==> src/rtl/usart_pkg.sv <==
// Shared definitions for the USART receiver and transmitter: FSM encoding,
// default configuration and the baud divider helper.
package usart_pkg;

  typedef enum logic [2:0] {
    IDLE,
    START,
    DATA,
    PARITY,
    STOP,
    WAIT_IDLE
  } rx_state_t;

  localparam int DEF_CLK_FREQ   = 100000000;
  localparam int DEF_BAUD_RATE  = 115200;
  localparam int DEF_DATA_BIT   = 8;
  localparam int DEF_NUM_OF_BUFS = 16;

  function automatic int clks_per_bit(input int clk_freq, input int baud_rate);
    return clk_freq / baud_rate;
  endfunction

endpackage

==> src/rtl/usart_fifo.sv <==
// First-word-fall-through FIFO; dout shows the head entry and reads as zero
// while empty. A push into a full FIFO is taken only alongside a pop.
module usart_fifo #(
  parameter int WIDTH = 8,
  parameter int DEPTH = 16
) (
  input  logic                     clk,
  input  logic                     reset,
  input  logic                     push,
  input  logic [WIDTH-1:0]         din,
  input  logic                     pop,
  output logic [WIDTH-1:0]         dout,
  output logic                     full,
  output logic                     empty,
  output logic [$clog2(DEPTH):0]   count
);

  localparam int AW = $clog2(DEPTH);

  logic [WIDTH-1:0] mem [DEPTH];
  logic [AW-1:0]    wr_ptr;
  logic [AW-1:0]    rd_ptr;
  logic             do_push;
  logic             do_pop;

  assign empty   = (count == '0);
  assign full    = (count == (AW+1)'(DEPTH));
  assign do_pop  = pop && !empty;
  assign do_push = push && (!full || do_pop);
  assign dout    = empty ? '0 : mem[rd_ptr];

  always_ff @(posedge clk) begin
    if (do_push) mem[wr_ptr] <= din;
  end

  always_ff @(posedge clk or negedge reset) begin
    if (!reset) begin
      wr_ptr <= '0;
      rd_ptr <= '0;
      count  <= '0;
    end else begin
      if (do_push) wr_ptr <= wr_ptr + AW'(1);
      if (do_pop)  rd_ptr <= rd_ptr + AW'(1);
      case ({do_push, do_pop})
        2'b10:   count <= count + (AW+1)'(1);
        2'b01:   count <= count - (AW+1)'(1);
        default: count <= count;
      endcase
    end
  end

endmodule

==> src/rtl/usart_rx.sv <==
// USART receiver: mid-bit sampling of 8N1 frames into a FWFT byte FIFO.
// Define USART_RX_PARITY_EN to add a parity bit, PARITY_ODD and parity_err.
module usart_rx
  import usart_pkg::*;
#(
  parameter int CLK_FREQ    = DEF_CLK_FREQ,
  parameter int BAUD_RATE   = DEF_BAUD_RATE,
  parameter int DATA_BIT    = DEF_DATA_BIT,
  parameter int NUM_OF_BUFS = DEF_NUM_OF_BUFS
`ifdef USART_RX_PARITY_EN
  ,
  parameter bit PARITY_ODD  = 1'b0
`endif
) (
  input  logic                          clk,
  input  logic                          reset,
  input  logic                          rx,
  output logic [DATA_BIT-1:0]           rx_data,
  output logic                          rx_valid,
  input  logic                          rx_ready,
  output logic                          frame_err,
  output logic                          overrun,
  output logic [$clog2(NUM_OF_BUFS):0]  fifo_count,
  output logic                          busy
`ifdef USART_RX_PARITY_EN
  ,
  output logic                          parity_err
`endif
);

  localparam int CLKS_PER_BIT = clks_per_bit(CLK_FREQ, BAUD_RATE);
  localparam int HALF_BIT     = CLKS_PER_BIT / 2;
  localparam int CNT_W        = (CLKS_PER_BIT > 1) ? $clog2(CLKS_PER_BIT) : 1;
  localparam int BIT_W        = $clog2(DATA_BIT);
  localparam logic [CNT_W-1:0] CNT_LAST  = CNT_W'(CLKS_PER_BIT - 1);
  localparam logic [CNT_W-1:0] CNT_HALF  = CNT_W'(HALF_BIT - 1);
  localparam logic [BIT_W-1:0] BIT_LAST  = BIT_W'(DATA_BIT - 1);

  rx_state_t           state;
  rx_state_t           state_n;
  logic                rx_meta;
  logic                rx_s;
  logic [CNT_W-1:0]    clk_cnt;
  logic [BIT_W-1:0]    bit_idx;
  logic [DATA_BIT-1:0] shreg;
  logic                cnt_last;
  logic                cnt_half;
  logic                fifo_push;
  logic                fifo_pop;
  logic                fifo_full;
  logic                fifo_empty;
  logic                ferr_d;
  logic                ovr_d;
`ifdef USART_RX_PARITY_EN
  logic                parity_bit;
  logic                perr_d;
`endif

  assign cnt_last = (clk_cnt == CNT_LAST);
  assign cnt_half = (clk_cnt == CNT_HALF);
  assign fifo_pop = rx_valid && rx_ready;
  assign rx_valid = !fifo_empty;

  // Both flops reset high so a reset never looks like a start edge.
  always_ff @(posedge clk or negedge reset) begin
    if (!reset) {rx_meta, rx_s} <= 2'b11;
    else        {rx_meta, rx_s} <= {rx, rx_meta};
  end

  always_ff @(posedge clk or negedge reset) begin
    if (!reset) state <= IDLE;
    else        state <= state_n;
  end

  always_comb begin
    state_n = state;
    case (state)
      IDLE:      if (!rx_s) state_n = START;
      START:     if (cnt_half) state_n = rx_s ? IDLE : DATA;
`ifdef USART_RX_PARITY_EN
      DATA:      if (cnt_last && bit_idx == BIT_LAST) state_n = PARITY;
`else
      DATA:      if (cnt_last && bit_idx == BIT_LAST) state_n = STOP;
`endif
      PARITY:    if (cnt_last) state_n = STOP;
      STOP:      if (cnt_last) state_n = rx_s ? IDLE : WAIT_IDLE;
      WAIT_IDLE: if (rx_s) state_n = IDLE;
      default:   state_n = IDLE;
    endcase
  end

  // Stop-bit verdict: a simultaneous pop frees a slot, so only a full FIFO
  // with no pop counts as an overrun.
  always_comb begin
    fifo_push = 1'b0;
    ferr_d    = 1'b0;
    ovr_d     = 1'b0;
    busy      = (state != IDLE);
`ifdef USART_RX_PARITY_EN
    perr_d    = 1'b0;
`endif
    if (state == STOP && cnt_last) begin
      if (!rx_s)
        ferr_d = 1'b1;
`ifdef USART_RX_PARITY_EN
      else if ((^shreg ^ parity_bit) != PARITY_ODD)
        perr_d = 1'b1;
`endif
      else if (fifo_full && !fifo_pop)
        ovr_d = 1'b1;
      else
        fifo_push = 1'b1;
    end
  end

  always_ff @(posedge clk or negedge reset) begin
    if (!reset) begin
      clk_cnt   <= '0;
      bit_idx   <= '0;
      shreg     <= '0;
      frame_err <= 1'b0;
      overrun   <= 1'b0;
    end else begin
      frame_err <= ferr_d;
      overrun   <= ovr_d;
      if (state_n != state || state == IDLE || cnt_last) clk_cnt <= '0;
      else                                                clk_cnt <= clk_cnt + CNT_W'(1);
      if (state != DATA)  bit_idx <= '0;
      else if (cnt_last)  bit_idx <= bit_idx + BIT_W'(1);
      if (state == DATA && cnt_last) shreg <= {rx_s, shreg[DATA_BIT-1:1]};
    end
  end

`ifdef USART_RX_PARITY_EN
  always_ff @(posedge clk or negedge reset) begin
    if (!reset) begin
      parity_bit <= 1'b0;
      parity_err <= 1'b0;
    end else begin
      parity_err <= perr_d;
      if (state == PARITY && cnt_last) parity_bit <= rx_s;
    end
  end
`endif

  usart_fifo #(
    .WIDTH (DATA_BIT),
    .DEPTH (NUM_OF_BUFS)
  ) u_fifo (
    .clk   (clk),
    .reset (reset),
    .push  (fifo_push),
    .din   (shreg),
    .pop   (fifo_pop),
    .dout  (rx_data),
    .full  (fifo_full),
    .empty (fifo_empty),
    .count (fifo_count)
  );

endmodule

==> config.mk <==
export PLATFORM = ihp-sg13g2
export DESIGN_NAME = usart_rx
export DESIGN_NICKNAME = d
export VERILOG_FILES = /design/src/rtl/usart_pkg.sv /design/src/rtl/usart_fifo.sv /design/src/rtl/usart_rx.sv
export SDC_FILE = /design/constraint.sdc
export NUM_CORES = 1
export LEC_CHECK = 0
export BUFFER_PORTS_ARGS = -buffer_cell sg13g2_buf_2
export CORE_AREA = 18 18 166 184
export CTS_BUF_LIST = sg13g2_buf_8
export CTS_CLUSTER_DIAMETER = 50
export CTS_CLUSTER_SIZE = 7
export DETAILED_ROUTE_END_ITERATION = 16
export DIE_AREA = 0 0 184 202
export PLACE_DENSITY = 0.94
export SLEW_MARGIN = 20
export SYNTH_ARGS = -nofsm -noshare
export SYNTH_HDL_FRONTEND = slang
export SYNTH_HIERARCHICAL = 1
export SYNTH_SLANG_ARGS = --single-unit
==> constraint.sdc <==
create_clock -name clk -period 2.35 [get_ports clk]
set_input_delay 0.235 -clock clk [delete_from_list [all_inputs] [get_ports clk]]
set_output_delay 0.235 -clock clk [all_outputs]
set_load 0.01 [all_outputs]
==> results of run 1 <==
-- sequential cells by signal, summed over array words and instances (netlist names) --
register       count
u_fifo/mem       128
clk_cnt           10
shreg              8
u_fifo/count       5
u_fifo/rd_ptr      4
u_fifo/wr_ptr      4
bit_idx            3
state              3
frame_err          1
overrun            1
rx_meta            1
rx_s               1
-- metal layers --
metal / wire [µm] / part of all wire
Metal5: 0 / 0
Metal4: 1340 / 0.053
Metal3: 9470 / 0.38
Metal2: 14400 / 0.57
-- cell usage after synthesis (12+ instances only) --
cell / n
mux4_1: 32
mux2_1: 139
nor2_1: 15
nand2b_1: 16
xnor2_1: 13
buf_1: 21
a21oi_1: 17
nor3_1: 12
o21ai_1: 24
nand2_1: 23
nor2b_1: 12
buf_8: 14
dfrbpq_1: 169
-- area by class of cell --
class                   instances  area, µm²  area share
flip-flops and latches        169       8280       0.488
multi-input cells             371       5860       0.346
repair buffers                 79        626      0.0369
tie cells                     128        929      0.0548
inverters                      10       54.4     0.00321
clock buffers                  49       1160      0.0682
clock inverters                 9       49.0     0.00289
-- worst paths after layout --
kind	start	end	slack, ps
worst max-delay path	clk_cnt[0]	u_fifo/mem[7][5]	200
worst min-delay path	rx	rx_meta	40
worst max register to register	clk_cnt[0]	u_fifo/mem[7][5]	200
worst min register to register	rx_meta	rx_s	190
max in group asynchronous	reset	shreg[0]	1620
min in group asynchronous	reset	rx_meta	170
-- cell families after synthesis --
| logic type | Yosys count |
|---|---|
| AOI/OAI and AO/OA | 51 |
| and+or+nand+nor | 119 |
| buffers and inverters | 66 |
| muxes | 181 |
| DFF | 169 |
| other | 1 |
| xor gates and xnor gates | 20 |
-- power by group through the flow --
| stage | logic (mW) | clock network [mW] | registers [mW] |
|---|---|---|---|
| 2_1_floorplan | 1.22 | 0 | 4.14 |
| 3_3_place_gp | 1.39 | 0 | 4.18 |
| 3_5_place_dp | 1.41 | 0 | 4.19 |
| 4_1_cts | 1.42 | 2.40 | 4.16 |
| 5_1_grt | 1.50 | 2.52 | 4.17 |
| 6_report | 1.43 | 2.38 | 4.16 |
-- worst register-to-register path, stage delays in order (launching register included) --
cell      delay, ps
dfrbpq_1        240
and4_1          210
nand4_1         290
nor4_2          230
and2_1          190
nand2_1         110
nor2_1          160
nand2_1         260
buf_2           190
mux2_1          150
-- per-stage QoR --
stage               area [µm²]  cells  utilization  power [mW]  hold slack (ps)
floorplan                15900    734            -        5.36              184
global placement         15700    757        0.657        5.57              187
detailed placement       15700    757        0.657        5.60              184
CTS                      17000    815        0.708        7.98             24.8
global route             17000    815        0.708        8.19             19.1
finish                   17000    815        0.708        7.97             42.2
==> flow_summary.json, run 1 <==
{
  "setup_slack_ps": 201,
  "synth_area_leaders": "dfrbpq_1 (55%), mux2_1 (17%), mux4_1 (8.1%), buf_8 (2.2%), o21ai_1 (1.5%)",
  "failed_checks": "max-fanout violations",
  "top_usage_layer": "Metal2",
  "synthCells": 607,
  "worstSetupPathType": "flop to flop",
  "yosys.area_share.xor_xnor": 0.0194,
  "cts_resized": 0,
  "ios": 21,
  "final.setup_skew_ps": 7.11,
  "start_util": 0.625,
  "gp_congestion": 0.447,
  "yosysSeqAreaShare": 0.553,
  "path_cells": "and4_1 > nand4_1 > nor4_2 > and2_1 > nand2_1 > nor2_1 > nand2_1 > buf_2 > mux2_1",
  "rows": 43,
  "insertion_delay_ps": 300,
  "clockRootBuffer": "buf_8",
  "grt_pass1_wl_um": 39200,
  "grtUsagemetal4": 0.00625,
  "worst_path_most_repeated_cell": "nand2_1",
  "final_common_cell": "dfrbpq_1",
  "layout_common_cells": "dfrbpq_1 (169), mux2_1 (139), tiehi (128)",
  "cp_data_arrival_time_ps": 2330,
  "synth_cell_types": 40,
  "synth_comb_area_leader": "multiplexers",
  "crit_buf_inv": 1,
  "slowest_stage": "nand4_1",
  "tightest_slew_ps": 351,
  "p_leak_nw": 567,
  "syn_area_um2": 15000,
  "max_freq_ghz": 0.465,
  "worstSetupEndpointType": "flop",
  "avgRoutedWirePerCell_um": 30.9,
  "rsz0062_at_grt": "no",
  "yosysTopAreaCellShare": 0.553,
  "metal2_usage": 0.250,
  "drcViolationCount": 0,
  "p_int_mw": 6.43,
  "cap_violations": 0,
  "worst-path-stages": 9,
  "cp.required_ps": 2530,
  "crit_family": "simple AND/OR/NAND/NOR gates",
  "clock-sinks": 169,
  "n_antenna_cell": 0,
  "clkPwrFrac": 0.299,
  "fillers": 918,
  "synth_compound_area_frac": 0.0337,
  "min_path_type": "primary input to flop",
  "slew_headroom": 0.860,
  "vias": 5216,
  "p_sw_mw": 1.54,
  "synth_warnings": 4,
  "slew_violations": 0,
  "place_ws_ps": 291,
  "nets": 812,
  "die_x_um": 184,
  "core_area_um2": 24000,
  "avgSynthCellArea_um2": 24.6,
  "crit_fanout": 7,
  "reg2reg_depth": 9,
  "die_h_um": 202,
  "cellPowerDensity_nw_per_um2": 470,
  "swShare": 0.193,
  "grtUsagemetal3": 0.122,
  "routed_via_density": 6.40,
  "clk_pin_slew_worst_paths_ps": 30,
  "htreeDepth": 5,
  "max-vdd-ir-drop_v": 0.00298,
  "grt_pass1_vias": 5543,
  "startpoint_type": "flop",
  "setup_viol": 0,
  "drive_gt1_frac": 0.130,
  "grt_usage": 0.0910,
  "post-cts-setup-buffer-count": 0,
  "slowest_delay_ps": 290,
  "ys_seq_elements": 169,
  "yosysTopAreaCell": "dfrbpq_1",
  "finalCritPeriodShare": 0.915,
  "io_buffer_count": 20,
  "status": "complete, but fails checks",
  "period_needed_ps": 2150,
  "finalHoldViolations": 0,
  "tns_ps": 0,
  "pwr-share-comb": 0.180,
  "synth-simple-area-share": 0.0749,
  "drt_iter0_drc": 379,
  "cts_tree": "done",
  "antenna_left": 0,
  "synthToLayoutAreaGrowth_pct": 13.3,
  "grt_start_max_net_pins": 17,
  "drv_fanout": 1,
  "firstDrtPassIters": 4,
  "ys.flop_type": "dfrbpq_1",
  "clock_path_buffers": 3,
  "hold_depth": 2,
  "dp_hpwl_um": 17600,
  "fp.dieArea_um2": 37200,
  "seqPwrFrac": 0.522,
  "cts_hold_buffers": 0,
  "n_tap_cell": 0,
  "routed_wl_um": 25200,
  "gr-total-overflow": 0,
  "muxShareOfSynthArea": 0.263,
  "cts_buffers": 49,
  "antenna_found_initial": 0
}
(Power assumes the default switching activity.)
==> run 2, diff against run 1 <==
- PLACE_DENSITY: 0.94 -> 0.89
- RECOVER_POWER: default -> 25
- SYNTH_HIERARCHICAL: 1 -> default
==> flow_summary.json, run 2 <==
{
  "synthCells": 579,
  "layout_common_cells": "dfrbpq_1 (169), mux2_1 (137), tiehi (128)",
  "p_sw_mw": 1.39,
  "cts_resized": 0,
  "grtUsagemetal3": 0.124,
  "postPlaceCellArea_um2": 15400,
  "drive_gt1_frac": 0.0833,
  "multi_input_area_um2": 5640,
  "clock-sinks": 169,
  "die_h_um": 202,
  "largest-register": "u_fifo.mem",
  "ys_seq_elements": 169,
  "tightest_slew_ps": 685,
  "ios": 21,
  "vias": 4981,
  "insertion_delay_ps": 300,
  "gr-total-overflow": 0,
  "largest_register_ffs": 128,
  "dp.cells": 710,
  "synth_warnings": 1,
  "grtUsagemetal4": 0.00342,
  "rows": 43,
  "synthToLayoutAreaGrowth_pct": 13.4,
  "ys.flop_type": "dfrbpq_1",
  "finish.instance_area_um2": 16600,
  "setup_viol": 0,
  "gp_congestion": 0.481,
  "yosysMostFrequentCell": "dfrbpq_1",
  "yosysTopAreaCell": "dfrbpq_1",
  "drv_fanout": 1,
  "failed_checks": "max-fanout violations",
  "io_buffer_count": 20,
  "htreeDepth": 5,
  "routed_via_density": 6.49,
  "slew_violations": 0,
  "antenna_found_initial": 0,
  "post-cts-setup-buffer-count": 0,
  "synth_cell_types": 34,
  "routed_wl_um": 24400,
  "drcViolationCount": 0,
  "fp.dieArea_um2": 37200,
  "core_area_um2": 24000,
  "avgRoutedWirePerCell_um": 31.8,
  "setup_slack_ps": 404,
  "metal2_usage": 0.242,
  "grt_pass1_vias": 5278,
  "antenna_left": 0,
  "drt_iter0_drc": 324,
  "finalNonFillerCells": 768,
  "total_power_mw": 7.80,
  "final.setup_skew_ps": 10.7,
  "yosysTopAreaCellShare": 0.566,
  "worstSetupPathType": "flop to output port",
  "period_needed_ps": 1950,
  "clkPwrFrac": 0.307,
  "synth_area_leaders": "dfrbpq_1 (57%), mux2_1 (17%), mux4_1 (10%), buf_1 (1.5%), xnor2_1 (1.5%)",
  "clk_pin_slew_worst_paths_ps": 30,
  "dp_hpwl_um": 17200,
  "tns_ps": 0,
  "crit_fanout": 7,
  "cp_data_arrival_time_ps": 1710,
  "p_leak_nw": 581,
  "top_usage_layer": "Metal2",
  "die_x_um": 184,
  "finalHoldViolations": 0,
  "clockRootBuffer": "buf_8",
  "cts_hold_buffers": 0,
  "finalCritPeriodShare": 0.828,
  "cellPowerDensity_nw_per_um2": 470,
  "yosysSeqAreaShare": 0.566,
  "firstDrtPassIters": 4,
  "fillers": 961,
  "nets": 765,
  "worstSetupEndpointType": "output port",
  "cap_violations": 0,
  "swShare": 0.178,
  "start_util": 0.610,
  "avgSynthCellArea_um2": 25.2,
  "p_int_mw": 6.41,
  "max-vdd-ir-drop_v": 0.00334,
  "clock_path_buffers": 3,
  "syn_area_um2": 14600,
  "grt_pass1_wl_um": 38000,
  "cts_tree": "done",
  "status": "complete, but fails checks",
  "grt_usage": 0.0892,
  "n_tap_cell": 0,
  "max_freq_ghz": 0.514,
  "cts_buffers": 49,
  "slew_headroom": 0.727,
  "netlist_top_cells_count": "dfrbpq_1 (169), mux2_1 (137), mux4_1 (40)",
  "regArea_um2": 8280,
  "final_common_cell": "dfrbpq_1",
  "n_antenna_cell": 0,
  "seqPwrFrac": 0.531,
  "top_regs": "u_fifo.mem x128, clk_cnt x10, shreg x8",
  "place_ws_ps": 483,
  "rsz0062_at_grt": "no",
  "grt_start_max_net_pins": 17,
  "startpoint_type": "flop",
  "min_path_type": "primary input to flop",
  "pwr-share-comb": 0.163,
  "cp.required_ps": 2120
}
-- run 2: cell count changes after synthesis, moves of 6 or more --
cell      delta
nand2b_1     -6
o21ai_1     -13
buf_1        +9
nor2_1      +11
and2_1      +10
mux2_2      -10
buf_8       -10
mux4_1       +8
a21oi_1     -11
nor3_1       -9
-- run 2: worst paths after layout --
kind	startpoint	endpoint	slack, ps	cells past startpoint
worst max-delay path	u_fifo.rd_ptr[1]	rx_data[6]	400	6
worst min-delay path	rx	rx_meta	40	2
worst max register to register	state[0]	u_fifo.mem[13][5]	410	5
worst min register to register	rx_meta	rx_s	190	0
max in group asynchronous	reset	shreg[0]	1470	3
min in group asynchronous	reset	u_fifo.count[1]	260	1
-- run 2: area by class of cell --
cell class	instances	share of cell area
timing repair buffer	64	0.0294
sequential	169	0.499
inverter	6	0.00197
clock inverter	9	0.00296
tie	128	0.0560
clock buffer	49	0.0697
multi-input combinational	343	0.340
-- run 2: logic make-up (layout without fill, tap and decap cells) --
group	after synthesis	count (layout)	synth area share
mux	177	177	0.274
flops	169	169	0.566
simple gates	125	125	0.0788
buf+inv	66	128	0.0463
xor+xnor	21	21	0.0209
compound gates	20	20	0.0129
other cells	1	128	0.000496
-- run 2: metrics by stage --
stage          hold WS [ps]   util
2_1_floorplan           184      -
3_3_place_gp            186  0.643
3_5_place_dp            187  0.643
4_1_cts                26.8  0.693
5_1_grt                23.6  0.692
6_report               41.3  0.692
-- run 2: power groups by stage --
stage / clock network [mW] / registers (mW) / logic, mW
2_1_floorplan: 0 / 4.11 / 1.12
3_3_place_gp: 0 / 4.16 / 1.24
3_5_place_dp: 0 / 4.17 / 1.25
4_1_cts: 2.40 / 4.14 / 1.26
5_1_grt: 2.53 / 4.15 / 1.32
6_report: 2.39 / 4.14 / 1.27
-- run 2: metal layers --
| metal | routed length, µm | share of wire |
|---|---|---|
| Metal5 | 0 | 0 |
| Metal4 | 1140 | 0.047 |
| Metal3 | 9300 | 0.38 |
| Metal2 | 14000 | 0.57 |
-- run 2: worst max-delay path, cell delays in order, from the launching register on --
cell	delay (ps)
dfrbpq_1	310
buf_2	230
buf_1	240
mux4_1	240
mux4_1	210
and2_1	100
buf_2	90
